$ cat src/rtl/perceptron_epoch_sequencer_pkg.sv
// Shared types and default widths for the perceptron epoch sequencer
// and the perceptron core test environment.
package perceptron_epoch_sequencer_pkg;

  localparam int ADDR_W  = 6;
  localparam int DATA_W  = 16;
  localparam int EPOCH_W = 8;

  typedef enum logic [2:0] {
    S_IDLE      = 3'd0,
    S_FETCH     = 3'd1,
    S_CAPTURE   = 3'd2,
    S_ISSUE     = 3'd3,
    S_WAIT      = 3'd4,
    S_NEXT      = 3'd5,
    S_EPOCH_END = 3'd6,
    S_DONE      = 3'd7
  } state_e;

  function automatic logic abortable(state_e s);
    return !(s == S_IDLE || s == S_DONE);
  endfunction

endpackage

$ cat src/rtl/perceptron_epoch_sequencer_if.sv
// Sample-memory read port and core sample/handshake bundle.
// The sequencer is master; memory and core sit on the slave side.
interface perceptron_epoch_sequencer_if #(
  parameter int ADDR_W = perceptron_epoch_sequencer_pkg::ADDR_W,
  parameter int DATA_W = perceptron_epoch_sequencer_pkg::DATA_W
);

  logic [ADDR_W-1:0] mem_addr;
  logic              mem_rd;
  logic [DATA_W-1:0] mem_x1;
  logic [DATA_W-1:0] mem_x2;
  logic [DATA_W-1:0] mem_t;
  logic [DATA_W-1:0] core_x1;
  logic [DATA_W-1:0] core_x2;
  logic [DATA_W-1:0] core_t;
  logic              core_go;
  logic              core_done;
  logic              core_error;

  modport master (
    output mem_addr, mem_rd,
    output core_x1, core_x2, core_t, core_go,
    input  mem_x1, mem_x2, mem_t,
    input  core_done, core_error
  );

  modport slave (
    input  mem_addr, mem_rd,
    input  core_x1, core_x2, core_t, core_go,
    output mem_x1, mem_x2, mem_t,
    output core_done, core_error
  );

endinterface

$ cat src/rtl/perceptron_epoch_sequencer_seq_watchdog.sv
// Cycle watchdog: cleared before each core request, counts while enabled
// and raises tc on the LIMIT-th counted cycle.
module seq_watchdog #(
  parameter int LIMIT = 255
) (
  input  logic clk,
  input  logic rst,
  input  logic clr,
  input  logic en,
  output logic tc
);

  localparam int CW = $clog2(LIMIT + 1);

  logic [CW-1:0] cnt;

  always_ff @(posedge clk or posedge rst) begin
    if (rst) begin
      cnt <= '0;
    end else if (clr) begin
      cnt <= '0;
    end else if (en && !tc) begin
      cnt <= cnt + 1'b1;
    end
  end

  assign tc = (cnt == CW'(LIMIT - 1));

endmodule

$ cat src/rtl/perceptron_epoch_sequencer.sv
// Epoch sequencer: streams samples to the perceptron core, counts
// per-epoch errors and stops on convergence, limit, timeout or abort.
module perceptron_epoch_sequencer #(
  parameter int ADDR_W  = perceptron_epoch_sequencer_pkg::ADDR_W,
  parameter int DATA_W  = perceptron_epoch_sequencer_pkg::DATA_W,
  parameter int EPOCH_W = perceptron_epoch_sequencer_pkg::EPOCH_W,
  parameter int TIMEOUT = 255
) (
  input  logic               clk,
  input  logic               rst,
  input  logic               start,
  input  logic               abort,
  input  logic [ADDR_W-1:0]  num_samples,
  input  logic [EPOCH_W-1:0] max_epochs,
  perceptron_epoch_sequencer_if.master bus,
  output logic               busy,
  output logic               done,
  output logic               converged,
  output logic               timed_out,
  output logic               aborted,
  output logic [EPOCH_W-1:0] epoch_count,
  output logic [ADDR_W-1:0]  err_count
);

  import perceptron_epoch_sequencer_pkg::*;

  state_e             state;
  logic [ADDR_W-1:0]  num_q;
  logic [EPOCH_W-1:0] max_q;
  logic [ADDR_W-1:0]  addr_q;
  logic               rd_q;
  logic               go_q;
  logic [DATA_W-1:0]  x1_q;
  logic [DATA_W-1:0]  x2_q;
  logic [DATA_W-1:0]  t_q;
  logic               wd_tc;
  logic               abort_hit;

  seq_watchdog #(
    .LIMIT (TIMEOUT)
  ) u_wd (
    .clk (clk),
    .rst (rst),
    .clr (state == S_ISSUE),
    .en  (state == S_WAIT),
    .tc  (wd_tc)
  );

  assign abort_hit = abort && abortable(state);

  assign bus.mem_addr = addr_q;
  assign bus.mem_rd   = rd_q;
  assign bus.core_go  = go_q;
  assign bus.core_x1  = x1_q;
  assign bus.core_x2  = x2_q;
  assign bus.core_t   = t_q;

  // Pulses are set on the transition into their state so they are
  // registered and line up exactly with FETCH, ISSUE and DONE.
  always_ff @(posedge clk or posedge rst) begin
    if (rst) begin
      state       <= S_IDLE;
      num_q       <= '0;
      max_q       <= '0;
      addr_q      <= '0;
      rd_q        <= 1'b0;
      go_q        <= 1'b0;
      x1_q        <= '0;
      x2_q        <= '0;
      t_q         <= '0;
      busy        <= 1'b0;
      done        <= 1'b0;
      converged   <= 1'b0;
      timed_out   <= 1'b0;
      aborted     <= 1'b0;
      epoch_count <= '0;
      err_count   <= '0;
    end else begin
      rd_q <= 1'b0;
      go_q <= 1'b0;
      done <= 1'b0;
      if (abort_hit) begin
        aborted <= 1'b1;
        done    <= 1'b1;
        state   <= S_DONE;
      end else begin
        unique case (state)
          S_IDLE: begin
            if (start) begin
              num_q       <= num_samples;
              max_q       <= max_epochs;
              addr_q      <= '0;
              epoch_count <= '0;
              err_count   <= '0;
              converged   <= 1'b0;
              timed_out   <= 1'b0;
              aborted     <= 1'b0;
              busy        <= 1'b1;
              if (num_samples == '0 || max_epochs == '0) begin
                done  <= 1'b1;
                state <= S_DONE;
              end else begin
                rd_q  <= 1'b1;
                state <= S_FETCH;
              end
            end
          end
          S_FETCH: state <= S_CAPTURE;
          S_CAPTURE: begin
            x1_q  <= bus.mem_x1;
            x2_q  <= bus.mem_x2;
            t_q   <= bus.mem_t;
            go_q  <= 1'b1;
            state <= S_ISSUE;
          end
          S_ISSUE: state <= S_WAIT;
          S_WAIT: begin
            if (bus.core_done) begin
              if (bus.core_error && err_count != '1)
                err_count <= err_count + 1'b1;
              state <= S_NEXT;
            end else if (wd_tc) begin
              timed_out <= 1'b1;
              done      <= 1'b1;
              state     <= S_DONE;
            end
          end
          S_NEXT: begin
            if (addr_q == num_q - 1'b1) begin
              state <= S_EPOCH_END;
            end else begin
              addr_q <= addr_q + 1'b1;
              rd_q   <= 1'b1;
              state  <= S_FETCH;
            end
          end
          S_EPOCH_END: begin
            epoch_count <= epoch_count + 1'b1;
            if (err_count == '0) begin
              converged <= 1'b1;
              done      <= 1'b1;
              state     <= S_DONE;
            end else if ((epoch_count + 1'b1) == max_q) begin
              done  <= 1'b1;
              state <= S_DONE;
            end else begin
              addr_q    <= '0;
              err_count <= '0;
              rd_q      <= 1'b1;
              state     <= S_FETCH;
            end
          end
          S_DONE: begin
            busy  <= 1'b0;
            state <= S_IDLE;
          end
          default: state <= S_IDLE;
        endcase
      end
    end
  end

endmodule
$ cat src/flat_wrapper.sv
// flat-port wrapper written by rule: the top's interface ports become plain ports
module perceptron_epoch_sequencer_flat import perceptron_epoch_sequencer_pkg::*;
#(
  parameter int ADDR_W  = perceptron_epoch_sequencer_pkg::ADDR_W,
  parameter int DATA_W  = perceptron_epoch_sequencer_pkg::DATA_W,
  parameter int EPOCH_W = perceptron_epoch_sequencer_pkg::EPOCH_W,
  parameter int TIMEOUT = 255
)
  (clk, rst, start, abort, num_samples, max_epochs, busy, done, converged, timed_out, aborted, epoch_count, err_count, bus_mem_addr, bus_mem_rd, bus_core_x1, bus_core_x2, bus_core_t, bus_core_go, bus_mem_x1, bus_mem_x2, bus_mem_t, bus_core_done, bus_core_error);
  perceptron_epoch_sequencer_if #(.ADDR_W(ADDR_W), .DATA_W(DATA_W)) bus_i ();
  input  logic clk;
  input  logic rst;
  input  logic start;
  input  logic abort;
  input  logic [ADDR_W-1:0] num_samples;
  input  logic [EPOCH_W-1:0] max_epochs;
  output logic busy;
  output logic done;
  output logic converged;
  output logic timed_out;
  output logic aborted;
  output logic [EPOCH_W-1:0] epoch_count;
  output logic [ADDR_W-1:0] err_count;
  output wire logic [$bits(bus_i.mem_addr)-1:0] bus_mem_addr;
  output wire logic [$bits(bus_i.mem_rd)-1:0] bus_mem_rd;
  output wire logic [$bits(bus_i.core_x1)-1:0] bus_core_x1;
  output wire logic [$bits(bus_i.core_x2)-1:0] bus_core_x2;
  output wire logic [$bits(bus_i.core_t)-1:0] bus_core_t;
  output wire logic [$bits(bus_i.core_go)-1:0] bus_core_go;
  input wire logic [$bits(bus_i.mem_x1)-1:0] bus_mem_x1;
  input wire logic [$bits(bus_i.mem_x2)-1:0] bus_mem_x2;
  input wire logic [$bits(bus_i.mem_t)-1:0] bus_mem_t;
  input wire logic [$bits(bus_i.core_done)-1:0] bus_core_done;
  input wire logic [$bits(bus_i.core_error)-1:0] bus_core_error;
  assign bus_mem_addr = bus_i.mem_addr;
  assign bus_mem_rd = bus_i.mem_rd;
  assign bus_core_x1 = bus_i.core_x1;
  assign bus_core_x2 = bus_i.core_x2;
  assign bus_core_t = bus_i.core_t;
  assign bus_core_go = bus_i.core_go;
  assign bus_i.mem_x1 = bus_mem_x1;
  assign bus_i.mem_x2 = bus_mem_x2;
  assign bus_i.mem_t = bus_mem_t;
  assign bus_i.core_done = bus_core_done;
  assign bus_i.core_error = bus_core_error;
  perceptron_epoch_sequencer #(.ADDR_W(ADDR_W), .DATA_W(DATA_W), .EPOCH_W(EPOCH_W), .TIMEOUT(TIMEOUT)) u_core (.clk(clk), .rst(rst), .start(start), .abort(abort), .num_samples(num_samples), .max_epochs(max_epochs), .bus(bus_i), .busy(busy), .done(done), .converged(converged), .timed_out(timed_out), .aborted(aborted), .epoch_count(epoch_count), .err_count(err_count));
endmodule
$ cat config.mk
export PLATFORM = asap7
export DESIGN_NAME = perceptron_epoch_sequencer_flat
export DESIGN_NICKNAME = d
export VERILOG_FILES = /design/src/rtl/perceptron_epoch_sequencer_pkg.sv /design/src/rtl/perceptron_epoch_sequencer_if.sv /design/src/rtl/perceptron_epoch_sequencer_seq_watchdog.sv /design/src/rtl/perceptron_epoch_sequencer.sv /design/src/flat_wrapper.sv
export SDC_FILE = /design/constraint.sdc
export NUM_CORES = 1
export LEC_CHECK = 0
export BUFFER_PORTS_ARGS = -buffer_cell BUFx2_ASAP7_75t_R
export CAP_MARGIN = 20
export CORE_UTILIZATION = 45
export CORNER = TC
export DETAILED_ROUTE_END_ITERATION = 16
export GPL_TIMING_DRIVEN = 0
export HOLD_SLACK_MARGIN = 6.0
export PLACE_DENSITY_LB_ADDON = 0.08
export SYNTH_ARGS = -nofsm -noshare
export SYNTH_HDL_FRONTEND = slang
export SYNTH_SLANG_ARGS = --single-unit
$ cat constraint.sdc
# times in ps, capacitances in fF
create_clock -name clk -period 340 [get_ports clk]
set_input_delay 68 -clock clk [delete_from_list [all_inputs] [get_ports clk]]
set_output_delay 68 -clock clk [all_outputs]
set_load 5 [all_outputs]
==> qor.txt, run 1 <==
Outcome: finished, violations left
Failing checks: negative setup slack
Reg power frac: 33.2%
Finished Layout Cells: 918
Std cell rows: 48
Adder-Cell Fraction of Synth Area: 0%
Fraction of layout cells with a size suffix above 1: 45.7%
Fin worst setup slack: -9.87 ps
Worst setup path start: u_core.epoch_count[0]$_DFFE_PP0P_
Post-Syn Area: 77.1 µm²
XOR/XNOR Fraction of Synth Area: 4.39%
Die Ht: 15.1 µm
ANT nets after route: 0
Vias in the first global route: 5655
Syn avg cell area: 0.141 µm²
Synth-to-layout area growth: 28.8%
DP HPWL: 1.23 mm
CTS tree: built
Largest net degree at the start of global routing: 38
Internal reg-to-reg setup slack: -10 ps
Critical Path RT: 389 ps
Initial DRC count: 146
Critical path arrival: 399 ps
GRT Total Usage: 8.91%
Global-route wire length before repair: 2.65 mm
Overflow after GRT: 0
WL M4: 190 µm
Clock power frac: 10.2%
Logic pwr share: 56.6%
CTS Buf Count: 9
DRT Wirelength: 1.62 mm
Placed Cells incl. Taps: 886
Fmax: 2860 MHz
Io pins: 143
Area fraction of the dominant cell type after synthesis: 49.2%
Post-synthesis cell count: 547
Final setup fails: 9
Async SR Flop Fraction: 100%
Switching power: 0.756 mW
Worst relative slew slack: 68.5%
Via density: 6.32
Clock Sinks: 100
Initial core utilization: 45.7%
GPL Wtd Cong: 0.571
Hold Vio Cnt, Final: 0
Slew @ Worst Pin: 101 ps
Synth Register Bits: 100
Pwr Total: 1.82 mW
RSZ-0062 raised after global routing: yes
Placed inst area: 95.4 µm²
Kind of critical path: flop to flop
CTS Hold Bufs: 0
Worst-path clk slew: 30 ps
Crit. End Element: flop
Worst flop-to-flop path startpoint: u_core.epoch_count[0]$_DFFE_PP0P_
Area share of and/or/nand/nor cells after synthesis: 20.9%
Final min period: 350 ps
Crit start category: flop
Compound-cell area share of the yosys netlist: 17.6%
Worst Hold Class: input port to asynchronous set/reset pin
Worst R2R Path Depth: 7
Post-synth top area cell: DFFASRHQNx1
Initial DRT Pass Iterations: 4
Predominant post-synthesis flop cell: DFFASRHQNx1
Die ar.: 228 µm²
DR WL/cell: 1.76 µm
M2 WL: 598 µm
Worst vdd ir: 4640 µV
# DRC: 0
IO buf count: 142
Core area: 169 µm²
Synth cell types: 31
Final Skew: 4.68 ps
Clk buf depth: 2
Layout Nets: 887
Largest cells by area after synthesis: DFFASRHQNx1 (49%), OA21x2 (8.9%), OR2x2 (7.2%), INVx1 (5.4%), AO21x1 (3.0%)
Sw Share: 41.5%
DR vias: 5805
Pins Over Slew Limit: 0
H-tree Lvls: 3
Internal: 1.07 mW
Reg2Reg Capture Point: u_core.bus.mem_addr[5]$_DFFE_PP0P_
Main combinational cell family by area after synthesis: simple AND/OR/NAND/NOR gates
Fillcell total: 944
CP max FO: 6
Sequential area share after synthesis: 49.2%
Die X: 15.1 µm
Final clock period utilization by the worst path: 103%
Maxcap violations: 0
PD cells: 18300 nW/µm²
Clk root buf: BUFx4
# diodes: 0
Worst-Skew Late Latency: 66 ps
Finished Cell Area: 99.3 µm²
DR WL M3: 752 µm
Synth warnings: 1
Lkg Pwr: 75.2 nW
## registers in the layout (all words and copies together) (netlist names)
register,count
u_core.bus.core_t,16
u_core.bus.core_x1,16
u_core.bus.core_x2,16
u_core.epoch_count,8
u_core.max_q,8
u_core.u_wd.cnt,8
u_core.bus.mem_addr,6
u_core.err_count,6
u_core.num_q,6
u_core.state,3
u_core.aborted,1
u_core.bus.core_go,1
u_core.bus.mem_rd,1
u_core.busy,1
u_core.converged,1
u_core.done,1
u_core.timed_out,1
## worst max-delay path, cell delays in order (launching register included)
cell and delay [ps]:
DFFASRHQNx1 73, OR5x1 59, OR3x2 43, XNOR2x1 24, OR4x1 42, OA21x2 35, NAND2x2 22, AO221x1 32
## placed cells by master, fill, tap and decap left out, types with 10 or more instances in the layout
cell and count:
BUFx2 158, DFFASRHQNx1 100, TIEHIx1 100, INVx1 93
OA21x2 67, OR2x2 62, AO21x1 26, NAND2x1 23
BUFx3 18, OR3x1 18, NOR2x1 16, OR4x1 13
AND3x1 13, XOR2x2 10, XNOR2x2 10
## Yosys cell counts, types with 13 or more instances
cell         instances
OR2x2               63
DFFASRHQNx1        100
NOR2x1              16
NAND2x1             25
AO21x1              26
AND3x1              13
BUFx2               21
INVx1               95
OR3x1               18
OA21x2              67
OR4x1               13
## metrics by stage
step           utilization [%]  setup TNS, ps  setup slack (ps)  hold slack [ps]
2_1_floorplan                -           -115             -15.9             56.4
3_3_place_gp              56.2          -8653             -86.0             58.3
3_5_place_dp              56.6           -501             -38.1             59.1
4_1_cts                   58.5          -89.5             -14.8             13.3
5_1_grt                   58.9           -143             -15.9             12.4
6_report                  58.9          -48.9             -9.87             14.9
## metal layers
| metal | vias up | track usage, % | part of all wire, % |
|---|---|---|---|
| M4 | 76 | 4.44 | 12 |
| M2 | 3139 | 19.7 | 37 |
| M1 | 2231 | - | - |
| M5 | 0 | 3.01 | 4.7 |
| M6 | 0 | 0 | 0 |
| M3 | 359 | 16.9 | 47 |
| M7 | - | 0 | 0 |
## power groups by stage
stage | Clock, mW | Sequential (mW) | Combinational, mW
floorplan | 0 | 0.609 | 0.785
global placement | 0 | 0.620 | 0.976
detailed placement | 0 | 0.620 | 0.985
CTS | 0.190 | 0.605 | 1.02
global route | 0.199 | 0.612 | 1.08
finish | 0.186 | 0.604 | 1.03
## area by class of cell
class / instances / area [µm²] / share of cell area [%]
Sequential cell: 100 / 37.9 / 38.2
Multi-Input combinational cell: 328 / 33.5 / 33.7
Timing Repair Buffer: 163 / 12.8 / 12.9
Tie cell: 100 / 4.37 / 4.41
Inverter: 95 / 4.20 / 4.23
Tap cell: 96 / 2.80 / 2.82
Buffer: 22 / 1.92 / 1.94
Clock buffer: 10 / 1.12 / 1.13
Clock inverter: 4 / 0.612 / 0.617
## cell families after synthesis
logic type	Yosys count
simple gates	177
compound gates	129
buf+inv	119
flops	100
xor+xnor	21
other cells	1
## how the worst max path moves through the flow
stage	endpoint	slack, ps
6_report	u_core.bus.mem_addr[5]$_DFFE_PP0P_	-10
5_1_grt	u_core.bus.mem_addr[5]$_DFFE_PP0P_	-16
3_3_place_gp	u_core.err_count[5]$_DFFE_PP0P_	-86
4_1_cts	u_core.bus.mem_addr[5]$_DFFE_PP0P_	-15
3_5_place_dp	u_core.bus.mem_addr[5]$_DFFE_PP0P_	-38
2_1_floorplan	u_core.err_count[4]$_DFFE_PP0P_	-16
## repair_timing
| action | CTS | global route |
|---|---|---|
| pin swaps | 13 | 12 |
| setup endpoints to repair | 30 | 29 |
| setup buffers | 13 | 5 |
| gates cloned | 2 | 0 |
| resized for setup | 8 | 5 |
Power figures use the tool's default switching activity.
==> run 2: changes to the inputs <==
- GPL_TIMING_DRIVEN: 0 -> not set
- SLEW_MARGIN: not set -> 20
==> qor.txt, run 2 (synthesis results as in run 1) <==
Outcome: completed
Final Skew: 5.04 ps
Overflow after GRT: 0
Std cell rows: 48
PD cells: 18500 nW/µm²
CTS Hold Bufs: 0
Synth-to-layout area growth: 28.7%
Worst R2R Path Depth: 7
CP most frequent cell: OA211x2
Pins Over Slew Limit: 0
Critical path arrival: 390 ps
Fmax: 2940 MHz
Clock power frac: 11.1%
Logic pwr share: 55.9%
Pwr Total: 1.83 mW
Kind of critical path: flop to flop
Final clock period utilization by the worst path: 100%
Via density: 6.33
Final setup fails: 0
Placed Cells incl. Taps: 893
Crit start category: flop
Lkg Pwr: 74.1 nW
Maxcap violations: 0
DR WL/cell: 1.80 µm
# DRC: 0
Initial DRC count: 144
Worst vdd ir: 4170 µV
CP max-delay cell: DFFASRHQNx1
Commonest non-fill, non-tap cell in the layout: BUFx2
Worst-path cell chain: AND4x1 -> XNOR2x2 -> OA211x2 -> OR5x1 -> OA211x2 -> NAND2x2 -> AO221x1
DRT Wirelength: 1.65 mm
H-tree Lvls: 3
Global-route wire length before repair: 2.67 mm
# diodes: 0
Crit path depth: 7
CTS tree: built
Initial DRT Pass Iterations: 3
CP max FO: 6
Switching power: 0.767 mW
RSZ-0062 raised after global routing: yes
Initial core utilization: 45.7%
Die ar.: 228 µm²
Io pins: 143
Worst Hold Class: input port to asynchronous set/reset pin
Core area: 169 µm²
Layout Nets: 884
Critical Path RT: 390 ps
Delay of the slowest critical-path stage: 74 ps
CP delay by family, top: compound AO/OA/AOI/OAI gates
Hold Vio Cnt, Final: 0
DP HPWL: 1.26 mm
Crit. End Element: flop
Clk buf depth: 2
Worst-path clk slew: 31 ps
GRT Total Usage: 8.95%
Setup TNS: 0 ps
Vias in the first global route: 5581
IO buf count: 142
CP bufs+invs: 0
Worst relative slew slack: 63.9%
Worst setup path start: u_core.num_q[2]$_DFFE_PP0P_
Finished Layout Cells: 917
ANT nets after route: 0
GPL Wtd Cong: 0.574
Internal: 1.07 mW
Fraction of layout cells with a size suffix above 1: 45.8%
Worst-Skew Late Latency: 68 ps
Clk root buf: BUFx4
Die X: 15.1 µm
Worst flop-to-flop path startpoint: u_core.num_q[2]$_DFFE_PP0P_
Largest net degree at the start of global routing: 50
Clock Sinks: 100
Most frequent cells in the layout: BUFx2 (142), DFFASRHQNx1 (100), TIEHIx1 (100), INVx1 (94), OA21x2 (67)
DR vias: 5809
CTS Buf Count: 9
Sw Share: 41.8%
Die Ht: 15.1 µm
Reg power frac: 33.0%
Slew @ Worst Pin: 115 ps
Final min period: 340 ps
Final Util: 58.8%
[run 2: power by group through the flow]
stage	Sequential, mW	Combinational (mW)	Clock (mW)
5_1_grt	0.614	1.07	0.218
6_report	0.606	1.02	0.204
2_1_floorplan	0.609	0.785	0
3_3_place_gp	0.616	0.999	0
3_5_place_dp	0.618	1.01	0
4_1_cts	0.606	1.02	0.207
[run 2: area by class of cell]
cell class / count / area [µm²]
Timing Repair Buffer: 183 / 14.2
Multi-Input combinational cell: 327 / 33.3
Tie cell: 100 / 4.37
Inverter: 95 / 4.18
Fill cell: 966 / 69.5
Tap cell: 96 / 2.80
Clock inverter: 6 / 1.28
Sequential cell: 100 / 37.9
Clock buffer: 10 / 1.12
[run 2: metal layers]
metal  wire, µm  part of all wire [%]  global-route usage, %
M2          628                    38                   20.0
M3          771                    47                   17.1
M4          185                    11                   4.02
M5           66                   4.0                   3.08
M6            0                     0                      0
M7            0                     0                      0
[run 2: final timing paths]
| kind | endpoint | slack [ps] |
|---|---|---|
| max | u_core.bus.mem_addr[5]$_DFFE_PP0P_ | 0.005 |
| min | u_core.bus.core_x1[15]$_DFFE_PP0P_ | 14 |
| max reg2reg | u_core.bus.mem_addr[5]$_DFFE_PP0P_ | 0.005 |
| min reg2reg | u_core.timed_out$_DFFE_PP0P_ | 58 |
| max in group asynchronous | u_core.err_count[5]$_DFFE_PP0P_ | 218 |
| min in group clk | u_core.num_q[0]$_DFFE_PP0P_ | 18 |
[run 2: timing repair]
| item | 4_1_cts | 5_1_grt |
|---|---|---|
| resized for setup | 0 | 1 |
| setup endpoints to repair | 2 | 12 |
| pin swaps | 0 | 10 |
| setup buffers | 3 | 5 |
[run 2: worst reg2reg max path, stage by stage, from the launching register on]
cell and delay, ps:
DFFASRHQNx1 74, AND4x1 42, XNOR2x2 37, OA211x2 33
OR5x1 42, OA211x2 44, NAND2x2 20, AO221x1 32
[run 2: through the flow]
stage	instance area, µm²	hold WS [ps]	worst slack, ps
after global placement	96.0	58.4	6.33
after detailed placement	96.0	59.7	4.07
after global routing	99.2	11.9	-8.60
after CTS	98.7	15.7	1.09
final	99.2	14.4	0.00511
after floorplan	81.6	56.4	-15.9
==> run 3: changes to the inputs <==
- SETUP_SLACK_MARGIN: not set -> 15.0
==> qor.txt, run 3 (synthesis results as in run 1) <==
Worst-Skew Late Latency: 69 ps
H-tree Lvls: 3
Initial DRC count: 122
PD cells: 18400 nW/µm²
Synth-to-layout area growth: 29.0%
Outcome: finished, violations left
CP max FO: 6
Worst Hold Class: input port to flop
RSZ-0062 raised after global routing: yes
Worst-path cell chain: AND4x1 -> OR4x1 -> OA211x2 -> OR5x1 -> OA211x2 -> NAND2x2 -> AO221x1
Placed inst area: 96.1 µm²
Lkg Pwr: 74.4 nW
WL M4: 187 µm
Commonest non-fill, non-tap cell in the layout: BUFx2
IO buf count: 142
Global-route wire length before repair: 2.65 mm
CP most frequent cell: OA211x2
Layout Nets: 884
# DRC: 0
DP HPWL: 1.25 mm
DR vias: 5883
Slew @ Worst Pin: 141 ps
Fmax: 2930 MHz
Die Ht: 15.1 µm
Final min period: 341 ps
Clk root buf: BUFx4
Clock Sinks: 100
Fraction of layout cells with a size suffix above 1: 45.8%
Kind of critical path: flop to flop
Worst-path clk slew: 34 ps
CTS Buf Count: 9
Most frequent cells in the layout: BUFx2 (141), DFFASRHQNx1 (100), TIEHIx1 (100), INVx1 (94), OA21x2 (67)
Crit. End Element: flop
Setup TNS: -1.22 ps
Delay of the slowest critical-path stage: 76 ps
Crit start category: flop
Final setup fails: 2
Clk buf depth: 2
Critical path arrival: 391 ps
Finished Cell Area: 99.4 µm²
Die X: 15.1 µm
GRT Total Usage: 8.91%
Hold Vio Cnt, Final: 0
Failing checks: negative setup slack
Critical Path RT: 390 ps
Hold Slack: 16.7 ps
Fin worst setup slack: -0.933 ps
CTS tree: built
CP bufs+invs: 0
CP delay by family, top: simple AND/OR/NAND/NOR gates
CP max-delay cell: DFFASRHQNx1
# diodes: 0
Vias in the first global route: 5771
Initial DRT Pass Iterations: 4
Std cell rows: 48
Core area: 169 µm²
ANT nets after route: 0
DR WL M3: 755 µm
GPL Wtd Cong: 0.571
CTS Hold Bufs: 0
Worst vdd ir: 3920 µV
Via density: 6.42
Maxcap violations: 0
Final Util: 59.0%
Worst relative slew slack: 56.0%
Fillcell total: 914
Io pins: 143
Final Skew: 6.58 ps
Worst slack, placed: 1.30 ps
Largest net degree at the start of global routing: 50
Pins Over Slew Limit: 0
Overflow after GRT: 0
DRT Wirelength: 1.63 mm
M2 WL: 605 µm
Final clock period utilization by the worst path: 100%
Die ar.: 228 µm²
DR WL/cell: 1.78 µm
Initial core utilization: 45.7%
## run 3: timing repair
item                                    4_1_cts  5_1_grt
pin swaps                                     9        8
resized for setup                             0        2
endpoints found under the setup margin       14       15
setup buffers                                 4        3
## run 3: final cells by class
cell class,count,area (µm²),area share (%)
inverters,95,4.18,4.21
tie cells,100,4.37,4.40
repair buffers,183,14.2,14.3
multi-input cells,327,33.3,33.5
flip-flops and latches,100,37.9,38.1
clock inverters,6,1.53,1.54
well taps,96,2.80,2.82
clock buffers,10,1.12,1.13
## run 3: final timing paths
| kind | startpoint | endpoint | slack, ps | cells past startpoint |
|---|---|---|---|---|
| max in group asynchronous | rst | u_core.max_q[6]$_DFFE_PP0P_ | 212 | 3 |
| min reg2reg | u_core.timed_out$_DFFE_PP0P_ | u_core.timed_out$_DFFE_PP0P_ | 57 | 1 |
| min | num_samples[0] | u_core.num_q[0]$_DFFE_PP0P_ | 17 | 2 |
| max reg2reg | u_core.num_q[2]$_DFFE_PP0P_ | u_core.bus.mem_addr[5]$_DFFE_PP0P_ | -0.9 | 7 |
| min in group asynchronous | rst | u_core.bus.core_x1[3]$_DFFE_PP0P_ | 25 | 2 |
| max | u_core.num_q[2]$_DFFE_PP0P_ | u_core.bus.mem_addr[5]$_DFFE_PP0P_ | -0.9 | 7 |
## run 3: metal layers
metal  up-vias  GRT usage (%)  share of wire (%)
M6           0              0                  0
M3         349           16.9                 46
M5           0           3.75                5.2
M4          84           4.52                 11
M1        2226              -                  -
M2        3224           18.9                 37
M7           -              0                  0
## run 3: power breakdown
group          internal [mW]  switching, mW
Sequential             0.527         0.0784
Combinational          0.463          0.554
Clock                 0.0747          0.135
## run 3: stage by stage
stage,std cells,total power [mW]
2_1_floorplan,646,1.40
3_3_place_gp,894,1.61
3_5_place_dp,894,1.62
4_1_cts,914,1.84
5_1_grt,917,1.90
6_report,917,1.83
## run 3: worst reg2reg max path: stages, from the launching register on
cell and delay (ps):
DFFASRHQNx1 76, AND4x1 31, OR4x1 38, OA211x2 40, OR5x1 41, OA211x2 45, NAND2x2 22, AO221x1 32
